$ cat config.mk
export PLATFORM = ihp-sg13g2
export DESIGN_NAME = alu_wb_router_flat
export DESIGN_NICKNAME = d
export VERILOG_FILES = /design/src/rtl/alu_wb_router_pkg.sv /design/src/rtl/alu_wb_router_if.sv /design/src/rtl/alu_wb_router_wb_mem_timer.sv /design/src/rtl/alu_wb_router.sv /design/src/flat_wrapper.sv
export SDC_FILE = /design/constraint.sdc
export NUM_CORES = 1
export LEC_CHECK = 0
export BUFFER_PORTS_ARGS = -buffer_cell sg13g2_buf_2
export CAP_MARGIN = 20
export CORE_UTILIZATION = 52
export CTS_BUF_LIST = sg13g2_buf_8
export DETAILED_ROUTE_END_ITERATION = 8
export HOLD_SLACK_MARGIN = 0.03
export PLACE_DENSITY = 0.81
export SETUP_SLACK_MARGIN = 0.15
export SLEW_MARGIN = 20
export SYNTH_ARGS = -nofsm -noshare
export SYNTH_HDL_FRONTEND = slang
export SYNTH_HIERARCHICAL = 1
export SYNTH_SLANG_ARGS = --single-unit
$ cat constraint.sdc
create_clock -name clk -period 1.7 [get_ports clk]
set_input_delay 0.17 -clock clk [delete_from_list [all_inputs] [get_ports clk]]
set_output_delay 0.17 -clock clk [all_outputs]
set_load 0.01 [all_outputs]
$ cat src/rtl/alu_wb_router_pkg.sv
// alu_wb_router shared package
// select codes and FSM encodings
package alu_wb_router_pkg;

  localparam logic [3:0] WB_NOP  = 4'b0000;
  localparam logic [3:0] WB_REG  = 4'b0001;
  localparam logic [3:0] WB_PC   = 4'b0010;
  localparam logic [3:0] WB_SP   = 4'b0011;
  localparam logic [3:0] WB_MEM  = 4'b0100;
  localparam logic [3:0] WB_PUSH = 4'b0101;
  localparam logic [3:0] WB_POP  = 4'b0110;

  localparam logic [1:0] ST_IDLE  = 2'd0;
  localparam logic [1:0] ST_EXEC  = 2'd1;
  localparam logic [1:0] ST_MEM   = 2'd2;
  localparam logic [1:0] ST_SPUPD = 2'd3;

  function automatic logic wb_is_mem(
    input logic [3:0] sel
  );
    return (sel == WB_MEM) || (sel == WB_PUSH);
  endfunction

endpackage

$ cat src/rtl/alu_wb_router_if.sv
// alu_wb_router bus interface
// control/ALU side is master, router is slave
interface alu_wb_router_if #(
  parameter int DATA_W    = 16,
  parameter int REG_IDX_W = 3
);
  logic                 wb_valid;
  logic                 wb_ready;
  logic [3:0]           alu_out_sel;
  logic [DATA_W-1:0]    alu_result;
  logic [3:0]           alu_flags;
  logic                 flag_we;
  logic [REG_IDX_W-1:0] dr_idx;
  logic [DATA_W-1:0]    mem_addr_in;
  logic [DATA_W-1:0]    sp;
  logic                 rf_we;
  logic [REG_IDX_W-1:0] rf_waddr;
  logic [DATA_W-1:0]    rf_wdata;
  logic                 pc_we;
  logic [DATA_W-1:0]    pc_wdata;
  logic                 sp_we;
  logic [DATA_W-1:0]    sp_wdata;
  logic                 flags_we;
  logic [3:0]           flags_wdata;
  logic                 mem_wr_req;
  logic [DATA_W-1:0]    mem_addr;
  logic [DATA_W-1:0]    mem_wdata;
  logic                 mem_ack;
  logic                 wb_done;
  logic                 wb_err;

  modport master (
    output wb_valid, alu_out_sel, alu_result,
    output alu_flags, flag_we, dr_idx,
    output mem_addr_in, sp, mem_ack,
    input  wb_ready, rf_we, rf_waddr, rf_wdata,
    input  pc_we, pc_wdata, sp_we, sp_wdata,
    input  flags_we, flags_wdata,
    input  mem_wr_req, mem_addr, mem_wdata,
    input  wb_done, wb_err
  );

  modport slave (
    input  wb_valid, alu_out_sel, alu_result,
    input  alu_flags, flag_we, dr_idx,
    input  mem_addr_in, sp, mem_ack,
    output wb_ready, rf_we, rf_waddr, rf_wdata,
    output pc_we, pc_wdata, sp_we, sp_wdata,
    output flags_we, flags_wdata,
    output mem_wr_req, mem_addr, mem_wdata,
    output wb_done, wb_err
  );
endinterface

$ cat src/rtl/alu_wb_router_wb_mem_timer.sv
// wb_mem_timer: loadable down-counter
// expire_o flags the last allowed wait cycle
module wb_mem_timer #(
  parameter int unsigned MAX = 255
) (
  input  logic clk,
  input  logic rst_n,
  input  logic load_i,
  input  logic dec_i,
  output logic expire_o
);
  localparam int CW = (MAX > 0) ? $clog2(MAX + 1) : 1;

  logic [CW-1:0] cnt_q, cnt_d;

  // reload on accept, count down while waiting
  always_comb begin
    cnt_d = cnt_q;
    if (load_i)
      cnt_d = CW'(MAX);
    else if (dec_i && cnt_q != '0)
      cnt_d = cnt_q - CW'(1);
  end

  // counter register
  always_ff @(posedge clk or negedge rst_n) begin
    if (!rst_n) cnt_q <= '0;
    else        cnt_q <= cnt_d;
  end

  // MAX=0 loads zero, so this never fires
  assign expire_o = (cnt_q == CW'(1));
endmodule

$ cat src/rtl/alu_wb_router.sv
// alu_wb_router: routes ALU results to
// RF/PC/SP/flags/memory with push/pop
module alu_wb_router
  import alu_wb_router_pkg::*;
#(
  parameter int DATA_W      = 16,
  parameter int REG_IDX_W   = 3,
  parameter int MEM_TIMEOUT = 255
) (
  input logic          clk,
  input logic          rst_n,
  alu_wb_router_if.slave bus
);
  logic [1:0]           state_q, state_d;
  logic [3:0]           sel_q;
  logic [DATA_W-1:0]    res_q;
  logic [3:0]           flg_q;
  logic                 fwe_q;
  logic [REG_IDX_W-1:0] dr_q;
  logic [DATA_W-1:0]    addr_q;
  logic [DATA_W-1:0]    sp_q;

  logic accept, in_mem, ack, expire, tmo;

  assign accept = bus.wb_valid
                & (state_q == ST_IDLE);
  assign in_mem = (state_q == ST_MEM);
  assign ack    = in_mem & bus.mem_ack;
  assign tmo    = in_mem & ~bus.mem_ack
                & expire;

  wb_mem_timer #(
    .MAX (MEM_TIMEOUT)
  ) u_timer (
    .clk      (clk),
    .rst_n    (rst_n),
    .load_i   (accept),
    .dec_i    (in_mem & ~bus.mem_ack),
    .expire_o (expire)
  );

  // latch the request on accept
  always_ff @(posedge clk or negedge rst_n) begin
    if (!rst_n) begin
      sel_q  <= '0;
      res_q  <= '0;
      flg_q  <= '0;
      fwe_q  <= 1'b0;
      dr_q   <= '0;
      addr_q <= '0;
      sp_q   <= '0;
    end else if (accept) begin
      sel_q  <= bus.alu_out_sel;
      res_q  <= bus.alu_result;
      flg_q  <= bus.alu_flags;
      fwe_q  <= bus.flag_we;
      dr_q   <= bus.dr_idx;
      sp_q   <= bus.sp;
      addr_q <= (bus.alu_out_sel == WB_PUSH)
              ? bus.sp - DATA_W'(1)
              : bus.mem_addr_in;
    end
  end

  // next-state logic
  always_comb begin
    state_d = state_q;
    unique case (1'b1)
      (state_q == ST_IDLE):
        if (accept)
          state_d = wb_is_mem(bus.alu_out_sel)
                  ? ST_MEM : ST_EXEC;
      (state_q == ST_MEM):
        if (ack)
          state_d = (sel_q == WB_PUSH)
                  ? ST_SPUPD : ST_IDLE;
        else if (tmo)
          state_d = ST_IDLE;
      default:
        state_d = ST_IDLE;
    endcase
  end

  // state register
  always_ff @(posedge clk or negedge rst_n) begin
    if (!rst_n) state_q <= ST_IDLE;
    else        state_q <= state_d;
  end

  // output decode
  always_comb begin
    bus.wb_ready    = (state_q == ST_IDLE);
    bus.rf_we       = 1'b0;
    bus.rf_waddr    = '0;
    bus.rf_wdata    = '0;
    bus.pc_we       = 1'b0;
    bus.pc_wdata    = '0;
    bus.sp_we       = 1'b0;
    bus.sp_wdata    = '0;
    bus.flags_we    = 1'b0;
    bus.flags_wdata = '0;
    bus.mem_wr_req  = 1'b0;
    bus.mem_addr    = '0;
    bus.mem_wdata   = '0;
    bus.wb_done     = 1'b0;
    bus.wb_err      = 1'b0;
    unique case (1'b1)
      (state_q == ST_EXEC): begin
        bus.wb_done = 1'b1;
        case (sel_q)
          WB_NOP: ;
          WB_REG: begin
            bus.rf_we    = 1'b1;
            bus.rf_waddr = dr_q;
            bus.rf_wdata = res_q;
          end
          WB_PC: begin
            bus.pc_we    = 1'b1;
            bus.pc_wdata = res_q;
          end
          WB_SP: begin
            bus.sp_we    = 1'b1;
            bus.sp_wdata = res_q;
          end
          WB_POP: begin
            bus.rf_we    = 1'b1;
            bus.rf_waddr = dr_q;
            bus.rf_wdata = res_q;
            bus.sp_we    = 1'b1;
            bus.sp_wdata = sp_q + DATA_W'(1);
          end
          default: bus.wb_err = 1'b1;
        endcase
        bus.flags_we = fwe_q & ~bus.wb_err;
      end
      (state_q == ST_MEM): begin
        bus.mem_wr_req = 1'b1;
        bus.mem_addr   = addr_q;
        bus.mem_wdata  = res_q;
        if (ack && sel_q == WB_MEM) begin
          bus.wb_done  = 1'b1;
          bus.flags_we = fwe_q;
        end else if (tmo) begin
          bus.wb_done  = 1'b1;
          bus.wb_err   = 1'b1;
        end
      end
      (state_q == ST_SPUPD): begin
        bus.sp_we    = 1'b1;
        bus.sp_wdata = addr_q;
        bus.wb_done  = 1'b1;
        bus.flags_we = fwe_q;
      end
      default: ;
    endcase
    if (bus.flags_we)
      bus.flags_wdata = flg_q;
  end
endmodule

$ cat src/flat_wrapper.sv
// flat-port wrapper written by rule: the top's interface ports become plain ports
module alu_wb_router_flat import alu_wb_router_pkg::*;
#(
  parameter int DATA_W      = 16,
  parameter int REG_IDX_W   = 3,
  parameter int MEM_TIMEOUT = 255
)
  (clk, rst_n, bus_wb_valid, bus_alu_out_sel, bus_alu_result, bus_alu_flags, bus_flag_we, bus_dr_idx, bus_mem_addr_in, bus_sp, bus_mem_ack, bus_wb_ready, bus_rf_we, bus_rf_waddr, bus_rf_wdata, bus_pc_we, bus_pc_wdata, bus_sp_we, bus_sp_wdata, bus_flags_we, bus_flags_wdata, bus_mem_wr_req, bus_mem_addr, bus_mem_wdata, bus_wb_done, bus_wb_err);
  alu_wb_router_if #(.DATA_W(DATA_W), .REG_IDX_W(REG_IDX_W)) bus_i ();
  input logic clk;
  input logic rst_n;
  input wire logic [$bits(bus_i.wb_valid)-1:0] bus_wb_valid;
  input wire logic [$bits(bus_i.alu_out_sel)-1:0] bus_alu_out_sel;
  input wire logic [$bits(bus_i.alu_result)-1:0] bus_alu_result;
  input wire logic [$bits(bus_i.alu_flags)-1:0] bus_alu_flags;
  input wire logic [$bits(bus_i.flag_we)-1:0] bus_flag_we;
  input wire logic [$bits(bus_i.dr_idx)-1:0] bus_dr_idx;
  input wire logic [$bits(bus_i.mem_addr_in)-1:0] bus_mem_addr_in;
  input wire logic [$bits(bus_i.sp)-1:0] bus_sp;
  input wire logic [$bits(bus_i.mem_ack)-1:0] bus_mem_ack;
  output wire logic [$bits(bus_i.wb_ready)-1:0] bus_wb_ready;
  output wire logic [$bits(bus_i.rf_we)-1:0] bus_rf_we;
  output wire logic [$bits(bus_i.rf_waddr)-1:0] bus_rf_waddr;
  output wire logic [$bits(bus_i.rf_wdata)-1:0] bus_rf_wdata;
  output wire logic [$bits(bus_i.pc_we)-1:0] bus_pc_we;
  output wire logic [$bits(bus_i.pc_wdata)-1:0] bus_pc_wdata;
  output wire logic [$bits(bus_i.sp_we)-1:0] bus_sp_we;
  output wire logic [$bits(bus_i.sp_wdata)-1:0] bus_sp_wdata;
  output wire logic [$bits(bus_i.flags_we)-1:0] bus_flags_we;
  output wire logic [$bits(bus_i.flags_wdata)-1:0] bus_flags_wdata;
  output wire logic [$bits(bus_i.mem_wr_req)-1:0] bus_mem_wr_req;
  output wire logic [$bits(bus_i.mem_addr)-1:0] bus_mem_addr;
  output wire logic [$bits(bus_i.mem_wdata)-1:0] bus_mem_wdata;
  output wire logic [$bits(bus_i.wb_done)-1:0] bus_wb_done;
  output wire logic [$bits(bus_i.wb_err)-1:0] bus_wb_err;
  assign bus_i.wb_valid = bus_wb_valid;
  assign bus_i.alu_out_sel = bus_alu_out_sel;
  assign bus_i.alu_result = bus_alu_result;
  assign bus_i.alu_flags = bus_alu_flags;
  assign bus_i.flag_we = bus_flag_we;
  assign bus_i.dr_idx = bus_dr_idx;
  assign bus_i.mem_addr_in = bus_mem_addr_in;
  assign bus_i.sp = bus_sp;
  assign bus_i.mem_ack = bus_mem_ack;
  assign bus_wb_ready = bus_i.wb_ready;
  assign bus_rf_we = bus_i.rf_we;
  assign bus_rf_waddr = bus_i.rf_waddr;
  assign bus_rf_wdata = bus_i.rf_wdata;
  assign bus_pc_we = bus_i.pc_we;
  assign bus_pc_wdata = bus_i.pc_wdata;
  assign bus_sp_we = bus_i.sp_we;
  assign bus_sp_wdata = bus_i.sp_wdata;
  assign bus_flags_we = bus_i.flags_we;
  assign bus_flags_wdata = bus_i.flags_wdata;
  assign bus_mem_wr_req = bus_i.mem_wr_req;
  assign bus_mem_addr = bus_i.mem_addr;
  assign bus_mem_wdata = bus_i.mem_wdata;
  assign bus_wb_done = bus_i.wb_done;
  assign bus_wb_err = bus_i.wb_err;
  alu_wb_router #(.DATA_W(DATA_W), .REG_IDX_W(REG_IDX_W), .MEM_TIMEOUT(MEM_TIMEOUT)) u_core (.clk(clk), .rst_n(rst_n), .bus(bus_i));
endmodule
==> results.yml, run 1 <==
sta:
  drv_fanout: 1
  finalWorstSetupSlack_ns: 0.1687
  worst_pin_slew_ns: 0.3334
  max-slew-margin-rel: 0.8670
  whs_ns: 0.1223
  fin_tns_setup_ns: 0
  hold_viol: 0
  period_share: 0.9008
  min_period_ns: 1.531
  setup_viol_count_final: 0
  skew_ns: 0.005098
  max_freq_mhz: 653.0
  rsz0062_at_grt: "true"
  maxSlewViolCount: 0
yosys:
  synthTopCellsByCount: "and2_1, dfrbpq_1, o21ai_1"
  yosysTopAreaCell: "dfrbpq_1"
  synth_area_leaders: "dfrbpq_1, mux2_1, and2_1"
  synthCells: 498
  syn_nets: 562
  synthFlopType: "dfrbpq_1"
  synth_most_common_cell: "and2_1"
  yosys_warnings: 5
  syn_area_mm2: 0.007942
  yosysSeqAreaShare: 0.4318
  syn_area_per_cell_um2: 15.95
  synth.top_cell.area_share: 0.4318
  synth_seq_cells: 70
  ys_types: 34
clocking:
  root_buffer: "buf_8"
  numCtsBuffers: 17
  clockBufferDepth: 2
  cts.sinks: 70
  clk_pin_slew_ns: 0.03
  clock_latency_ns: 0.22
  cts.htree.levels: 4
  cts_tree: "done"
floorplan:
  fp.dieW_um: 158.6
  start_util: 0.5343
  die_y_um: 158.6
  dieArea_mm2: 0.02515
  io_pins: 159
  tapCellCount: 0
  fp.coreArea_mm2: 0.01486
  fp-row-count: 32
outcome:
  status: "complete, but fails checks"
  violations: "max-fanout violations"
critical_path:
  cp.required_ns: 1.53
  path_class: "flop to output pin"
  worstPathArrival_ns: 1.36
  rrSetupSlack_ns: 0.22
  crit_path_max_fanout: 8
  worstSetupEndpointType: "output pin"
  setup.worst_path.start_class: "flop"
route:
  postRouteAntennaNets: 0
  wl_per_cell_um: 27.40
  drc: 0
  vias_per_cell: 6.139
  vias: 4494
  drt_iter0_drc: 368
  routed_wl_um: 20060
  firstDrtPassIters: 4
place:
  dp_hpwl_um: 16100
  io_buffer_count: 158
  post-place-ws_ns: 0.1744
  place_congestion: 0.5825
grt:
  grt_max_degree: 17
  grtUsageTotal: 0.1045
  antenna_found_initial: 0
  grt_pass1_wl_um: 30430
  grt_pass1_vias: 4295
  grt_remaining_overflow: 0
pwr:
  powerDensity_mw_per_mm2: 734.9
  p_leak_uw: 0.3656
  ir_drop_v: 0.01231
  power_uw: 7519
cells_and_area:
  fin_util: 0.6884
  synthToLayoutAreaGrowth_pct: 28.83
  drive_above_1_share: 0.3060
  num-nets-final: 788
  antenna_cells: 0
worst_hold_path:
  worstHoldPathType: "primary input to flop"
job:
  maxCapViolCount: 0
per-layer routing:
metal   vias to the layer above  track usage  wire length [um]
Metal1                     2215            -                 -
Metal5                        -            0                 0
Metal3                      192       0.1602              8738
Metal2                     2087       0.2698             10240
Metal4                        0     0.001427              1072
state kept, by name, summed over array words and instances, names as in the netlist:
register	count
u_core/res_q	16
u_core/sel_q	4
u_core/flg_q	4
u_core/dr_q	3
u_core/sp_q	16
u_core/u_timer/cnt_q	8
u_core/state_q	2
u_core/addr_q	16
u_core/fwe_q	1
worst paths after layout:
check                                         end         startpoint  cells past startpoint
worst max-delay path             bus_sp_wdata[11]     u_core/sp_q[0]                      8
worst min-delay path                 u_core/fwe_q        bus_flag_we                      3
worst max register to register  u_core/state_q[0]  u_core/state_q[0]                      8
worst min register to register    u_core/sp_q[14]    u_core/sp_q[14]                      2
max in group asynchronous          u_core/dr_q[2]              rst_n                      3
min in group asynchronous         u_core/sel_q[3]              rst_n                      1
cells in the final DEF, fill, tap and decap left out, types with 6 or more instances in the layout:
master	count
mux2_1	42
o21ai_1	44
and2_1	78
dfrbpq_1	62
inv_1	25
nand2_1	28
nand3_1	9
nor3_2	6
dfrbpq_2	8
a21oi_1	14
nor2_1	22
nand4_1	6
buf_1	69
xor2_1	13
nand2b_1	15
xnor2_1	10
buf_8	21
nor3_1	12
nor2b_1	17
a22oi_1	23
buf_2	169
repair_timing:
| item | 4_1_cts | 5_1_grt |
|---|---|---|
| hold buffers | 0 | 0 |
| resized for setup | 3 | 23 |
| pin swaps | 3 | 7 |
| setup buffers | 3 | 23 |
| setup endpoints to repair | 22 | 57 |
kinds of logic (layout without fill, tap and decap cells):
| family | after synthesis | in the layout | share of synthesized area |
|---|---|---|---|
| DFF | 70 | 70 | 0.4318 |
| and+or+nand+nor | 220 | 220 | 0.2575 |
| buffers and inverters | 52 | 286 | 0.05849 |
| xor gates and xnor gates | 23 | 23 | 0.04204 |
| AOI/OAI and AO/OA | 91 | 91 | 0.1141 |
| muxes | 42 | 42 | 0.09597 |
worst max-delay path, cell delays in order (launching register included):
cell and delay, ns:
dfrbpq_2 0.20, nand4_1 0.11, buf_2 0.11, nor3_2 0.13, buf_8 0.12, nand4_1 0.13, xor2_1 0.13, o21ai_1 0.10
buf_2 0.11
power by group:
part	switching [uW]	total [uW]	internal, uW
Clock	461	1210	744
Sequential	514	3760	3240
Combinational	1230	2560	1330
Total	2200	7520	5320
through the flow:
stage	std cells	instance area [um2]
CTS	709	9999
finish	732	10230
global placement	678	9473
detailed placement	679	9480
floorplan	498	7942
global route	732	10230
layout make-up:
class,instances,area [um2]
Sequential cell,70,3444
Clock buffer,17,401.0
Fill cell,704,4632
Inverter,16,88.91
Timing Repair Buffer,243,2143
Clock inverter,10,54.43
Multi-Input combinational cell,376,4101
(Power assumes the default switching activity.)
==> run 2: changes to the inputs <==
BUFFER_PORTS_ARGS = -buffer_cell sg13g2_buf_4   (was -buffer_cell sg13g2_buf_2)
MAX_ROUTING_LAYER = Metal4   (was unset)
SETUP_SLACK_MARGIN = unset   (was 0.15)
==> results.yml, run 2 (synthesized netlist as in run 1, its figures left out) <==
outcome:
  status: "complete, but fails checks"
  violations: "max-fanout violations"
critical_path:
  cp-endpoint: "bus_sp_wdata[11]"
  setup.worst_path.start_class: "flop"
  rrSetupSlack_ns: 0.33
  path_class: "flop to output pin"
  cp.required_ns: 1.53
  r2r_start: "u_core/state_q[0]"
  worstRegToRegCells: 7
  crit_path_max_fanout: 8
  worstPathArrival_ns: 1.42
  reg2reg_to: "u_core/flg_q[1]"
  worstSetupEndpointType: "output pin"
  cp-startpoint: "u_core/sel_q[1]"
place:
  placed_cell_area_mm2: 0.01027
  io_buffer_count: 158
  place_congestion: 0.7192
  dp_hpwl_um: 16450
  place_inst: 673
sta:
  period_share: 0.9336
  setup_viol_count_final: 0
  drv_fanout: 1
  min_period_ns: 1.587
  worst_pin_slew_ns: 0.2462
  maxSlewViolCount: 0
  fin_tns_setup_ns: 0
  max-slew-margin-rel: 0.9018
  max_freq_mhz: 630.1
  hold_viol: 0
  skew_ns: 0.004888
pwr:
  p_sw_uw: 2185
  p_int_uw: 5418
  swShare: 0.2874
  power_frac_comb: 0.347
  p_leak_uw: 0.3428
  ir_drop_v: 0.03592
  p_clk_frac: 0.159
  seq_power_share: 0.494
  powerDensity_mw_per_mm2: 700.1
grt:
  grtUsageTotal: 0.1494
  grt_pass1_wl_um: 31100
  grt_max_degree: 17
  antenna_found_initial: 0
  grt_pass1_vias: 4358
  grt_remaining_overflow: 0
clocking:
  cts_tree: "done"
  ctsHoldBuffers: 0
  clockBufferDepth: 2
  clock_latency_ns: 0.22
  clk_pin_slew_ns: 0.03
  numCtsBuffers: 17
  cts.sinks: 70
  root_buffer: "buf_8"
  cts.htree.levels: 4
cells_and_area:
  layout_common_cells: "buf_4, and2_1, dfrbpq_1"
  num-nets-final: 770
  largest_registers: "u_core/addr_q (16), u_core/res_q (16), u_core/sp_q (16)"
  antenna_cells: 0
  post_layout_nonfiller_instances: 714
  final_area_mm2: 0.01086
  final_common_cell: "buf_4"
  fill_cells: 690
  drive_above_1_share: 0.2829
  synthToLayoutAreaGrowth_pct: 36.76
floorplan:
  die_y_um: 158.6
  io_pins: 159
  fp.dieW_um: 158.6
  tapCellCount: 0
  fp.coreArea_mm2: 0.01486
  dieArea_mm2: 0.02515
  start_util: 0.5343
  fp-row-count: 32
route:
  firstDrtPassIters: 4
  drt_iter0_drc: 367
  vias: 4303
  postRouteAntennaNets: 0
  wl_per_cell_um: 27.96
  drc: 0
  routed_wl_um: 19970
  vias_per_cell: 6.027
worst_hold_path:
  worstHoldPathType: "primary input to flop"
job:
  maxCapViolCount: 0
run 2: how the worst min path moves through the flow:
| stage | startpoint | end | slack [ns] | cells past startpoint |
|---|---|---|---|---|
| finish | bus_flag_we | u_core/fwe_q | 0.11 | 3 |
| global route | bus_flag_we | u_core/fwe_q | 0.10 | 3 |
| CTS | bus_flag_we | u_core/fwe_q | 0.1 | 3 |
| detailed placement | u_core/addr_q[14] | u_core/addr_q[14] | 0.30 | 2 |
| global placement | u_core/addr_q[1] | u_core/addr_q[1] | 0.30 | 2 |
| floorplan | rst_n | u_core/addr_q[0] | 0.27 | 0 |
run 2: critical path, cell delays in order, from the launching register on:
cell and delay [ns]:
dfrbpq_1 0.25, nand2b_1 0.17, nor2_2 0.17, nand3_1 0.18, buf_1 0.18, o21ai_1 0.13
buf_4 0.12
run 2: timing repair:
| item | in CTS | in global routing |
|---|---|---|
| resized for setup | 0 | 4 |
| setup endpoints to repair | 0 | 39 |
| setup buffers | 0 | 14 |
run 2: stage by stage:
stage,power [uW],hold slack [ns],utilization,worst slack [ns]
after CTS,7572,0.09634,0.7213,0.05429
after detailed placement,6341,0.3022,0.6907,0.2993
after global placement,6232,0.2962,0.6907,0.3574
final,7604,0.1070,0.7307,0.1128
after global routing,8009,0.1021,0.7307,-0.02875
after floorplan,5184,0.2656,-,0.5003
run 2: area by class of cell:
cell class / instances / area (um2) / share of cell area
timing repair buffer: 225 / 2823 / 0.2599
multi-input combinational: 376 / 4066 / 0.3744
clock inverter: 10 / 54.43 / 0.005012
inverter: 16 / 87.09 / 0.008019
clock buffer: 17 / 401.0 / 0.03692
sequential: 70 / 3429 / 0.3157
run 2: power groups by stage:
stage | sequential, uW | clock (uW) | combinational, uW
detailed placement | 3770 | 0 | 2570
global route | 3850 | 1300 | 2860
CTS | 3750 | 1230 | 2590
global placement | 3730 | 0 | 2510
floorplan | 3500 | 0 | 1680
finish | 3760 | 1210 | 2640
run 2: per-layer routing:
layer / global-route usage / routed length, um
Metal5: - / 0
Metal4: 0 / 856
Metal3: 0.1613 / 8651
Metal2: 0.2833 / 10460
==> run 3: changes to the inputs <==
CTS_BUF_LIST = unset   (was sg13g2_buf_8)
==> results.yml, run 3 (synthesized netlist as in run 1, its figures left out) <==
route:
  drt_iter0_drc: 439
  drc: 0
  routed_wl_um: 21470
  vias_per_cell: 6.084
  wl_per_cell_um: 28.07
  wl_metal4_um: 1147
  routed.top_layer: "Metal4"
  wl_metal3_um: 9006
  postRouteAntennaNets: 0
  firstDrtPassIters: 5
  wl_metal2_um: 11320
  vias: 4654
floorplan:
  die_y_um: 158.6
  io_pins: 159
  start_util: 0.5343
  fp.dieW_um: 158.6
  dieArea_mm2: 0.02515
  fp-row-count: 32
  fp.coreArea_mm2: 0.01486
  tapCellCount: 0
pwr:
  powerDensity_mw_per_mm2: 667.6
  ir_drop_v: 0.01701
  power_uw: 7771
  p_leak_uw: 0.3178
critical_path:
  path_buf_inv: 3
  setup.worst_path.start_class: "flop"
  crit_family: "buffers and inverters"
  worstPathArrival_ns: 1.49
  r2r_start: "u_core/state_q[1]"
  cp_cell_sequence: "nand4_1 -> buf_1 -> buf_2 -> nor3_1 -> xor2_1 -> a22oi_1 -> a21oi_1 -> buf_4"
  crit_path_max_fanout: 5
  path_class: "flop to output pin"
  worstSetupEndpointType: "output pin"
  max_stage_delay_ns: 0.21
  rrSetupSlack_ns: 0.32
  reg2reg_to: "u_core/flg_q[1]"
  cp.required_ns: 1.53
  worstRegToRegCells: 7
  crit_slowest_cell: "dfrbpq_2"
sta:
  fin_tns_setup_ns: 0
  rsz0062_at_grt: "true"
  max_freq_mhz: 602.3
  skew_ns: 0.005196
  setup_viol_count_final: 0
  drv_fanout: 1
  max-slew-margin-rel: 0.9080
  period_share: 0.9766
  worst_pin_slew_ns: 0.2307
  whs_ns: 0.03717
  min_period_ns: 1.660
  maxSlewViolCount: 0
  hold_viol: 0
job:
  maxCapViolCount: 0
cells_and_area:
  final_area_mm2: 0.01164
  layout_common_cells: "buf_4, and2_1, buf_1, dfrbpq_1, o21ai_1"
  antenna_cells: 0
  num-nets-final: 821
  drive_above_1_share: 0.2863
  fill_cells: 602
  final_common_cell: "buf_4"
  synthToLayoutAreaGrowth_pct: 46.56
  multiInputGateArea_mm2: 0.004099
  ff_latch_area_mm2: 0.003440
  largest_registers: "u_core/addr_q (16), u_core/res_q (16), u_core/sp_q (16)"
outcome:
  violations: "max-fanout violations"
  status: "complete, but fails checks"
grt:
  antenna_found_initial: 0
  grtUsageTotal: 0.1558
  grt_max_degree: 17
  grt_pass1_wl_um: 32410
  grt_remaining_overflow: 0
  grt_pass1_vias: 4532
clocking:
  cts_tree: "done"
  numCtsBuffers: 17
  clk_pin_slew_ns: 0.03
  clockBufferDepth: 2
  cts.sinks: 70
  root_buffer: "buf_4"
  cts.htree.levels: 4
  clock_latency_ns: 0.33
place:
  placed_cell_area_mm2: 0.01027
  io_buffer_count: 158
  dp_hpwl_um: 16450
  place_congestion: 0.7192
worst_hold_path:
  hold_depth: 3
  min_to: "u_core/addr_q[6]"
  min_from: "bus_mem_addr_in[6]"
  worstHoldPathType: "primary input to flop"
run 3: cell type report:
| cell class | instances | area share |
|---|---|---|
| inverter | 16 | 0.007482 |
| timing repair buffer | 276 | 0.3065 |
| multi-input combinational | 376 | 0.3521 |
| sequential | 70 | 0.2956 |
| clock buffer | 17 | 0.03367 |
| clock inverter | 10 | 0.004677 |
run 3: worst max path at each step:
| stage | from | end | depth (start not counted) |
|---|---|---|---|
| after floorplan | u_core/sp_q[0] | bus_sp_wdata[11] | 6 |
| after global placement | u_core/sp_q[0] | bus_sp_wdata[13] | 6 |
| after detailed placement | u_core/sp_q[2] | bus_sp_wdata[14] | 6 |
| after CTS | u_core/sel_q[1] | bus_sp_wdata[14] | 6 |
| after global routing | u_core/sp_q[0] | bus_sp_wdata[11] | 7 |
| final | u_core/sp_q[0] | bus_sp_wdata[7] | 8 |
run 3: timing repair:
action,4_1_cts,5_1_grt
endpoints found under the hold margin,26,15
setup buffers,5,20
endpoints found under the setup margin,34,50
cloned,0,0
hold buffers,26,14
gates resized for setup,2,19
pin swaps,3,10
run 3: tightest hold or removal path, cell delays in order:
cell	delay, ns
buf_4	0.06
inv_1	0.04
a221oi_1	0.07
run 3: per-layer routing:
layer | track usage | vias to the layer above
Metal1 | - | 2285
Metal2 | 0.2999 | 2182
Metal3 | 0.1626 | 187
Metal4 | 0.002675 | 0
Metal5 | - | -
run 3: power breakdown:
part	switching [uW]	internal, uW	total, uW
logic	1260	1550	2810
clock network	470	726	1200
registers	534	3230	3770
total	2260	5510	7770
run 3: per-stage QoR:
step	std cells	utilization	setup slack, ns
6_report	765	0.7831	0.03972
5_1_grt	765	0.7831	-0.07120
4_1_cts	731	0.7534	0.002927
3_5_place_dp	673	0.6907	0.2993
3_3_place_gp	673	0.6907	0.3574
2_1_floorplan	498	-	0.5003
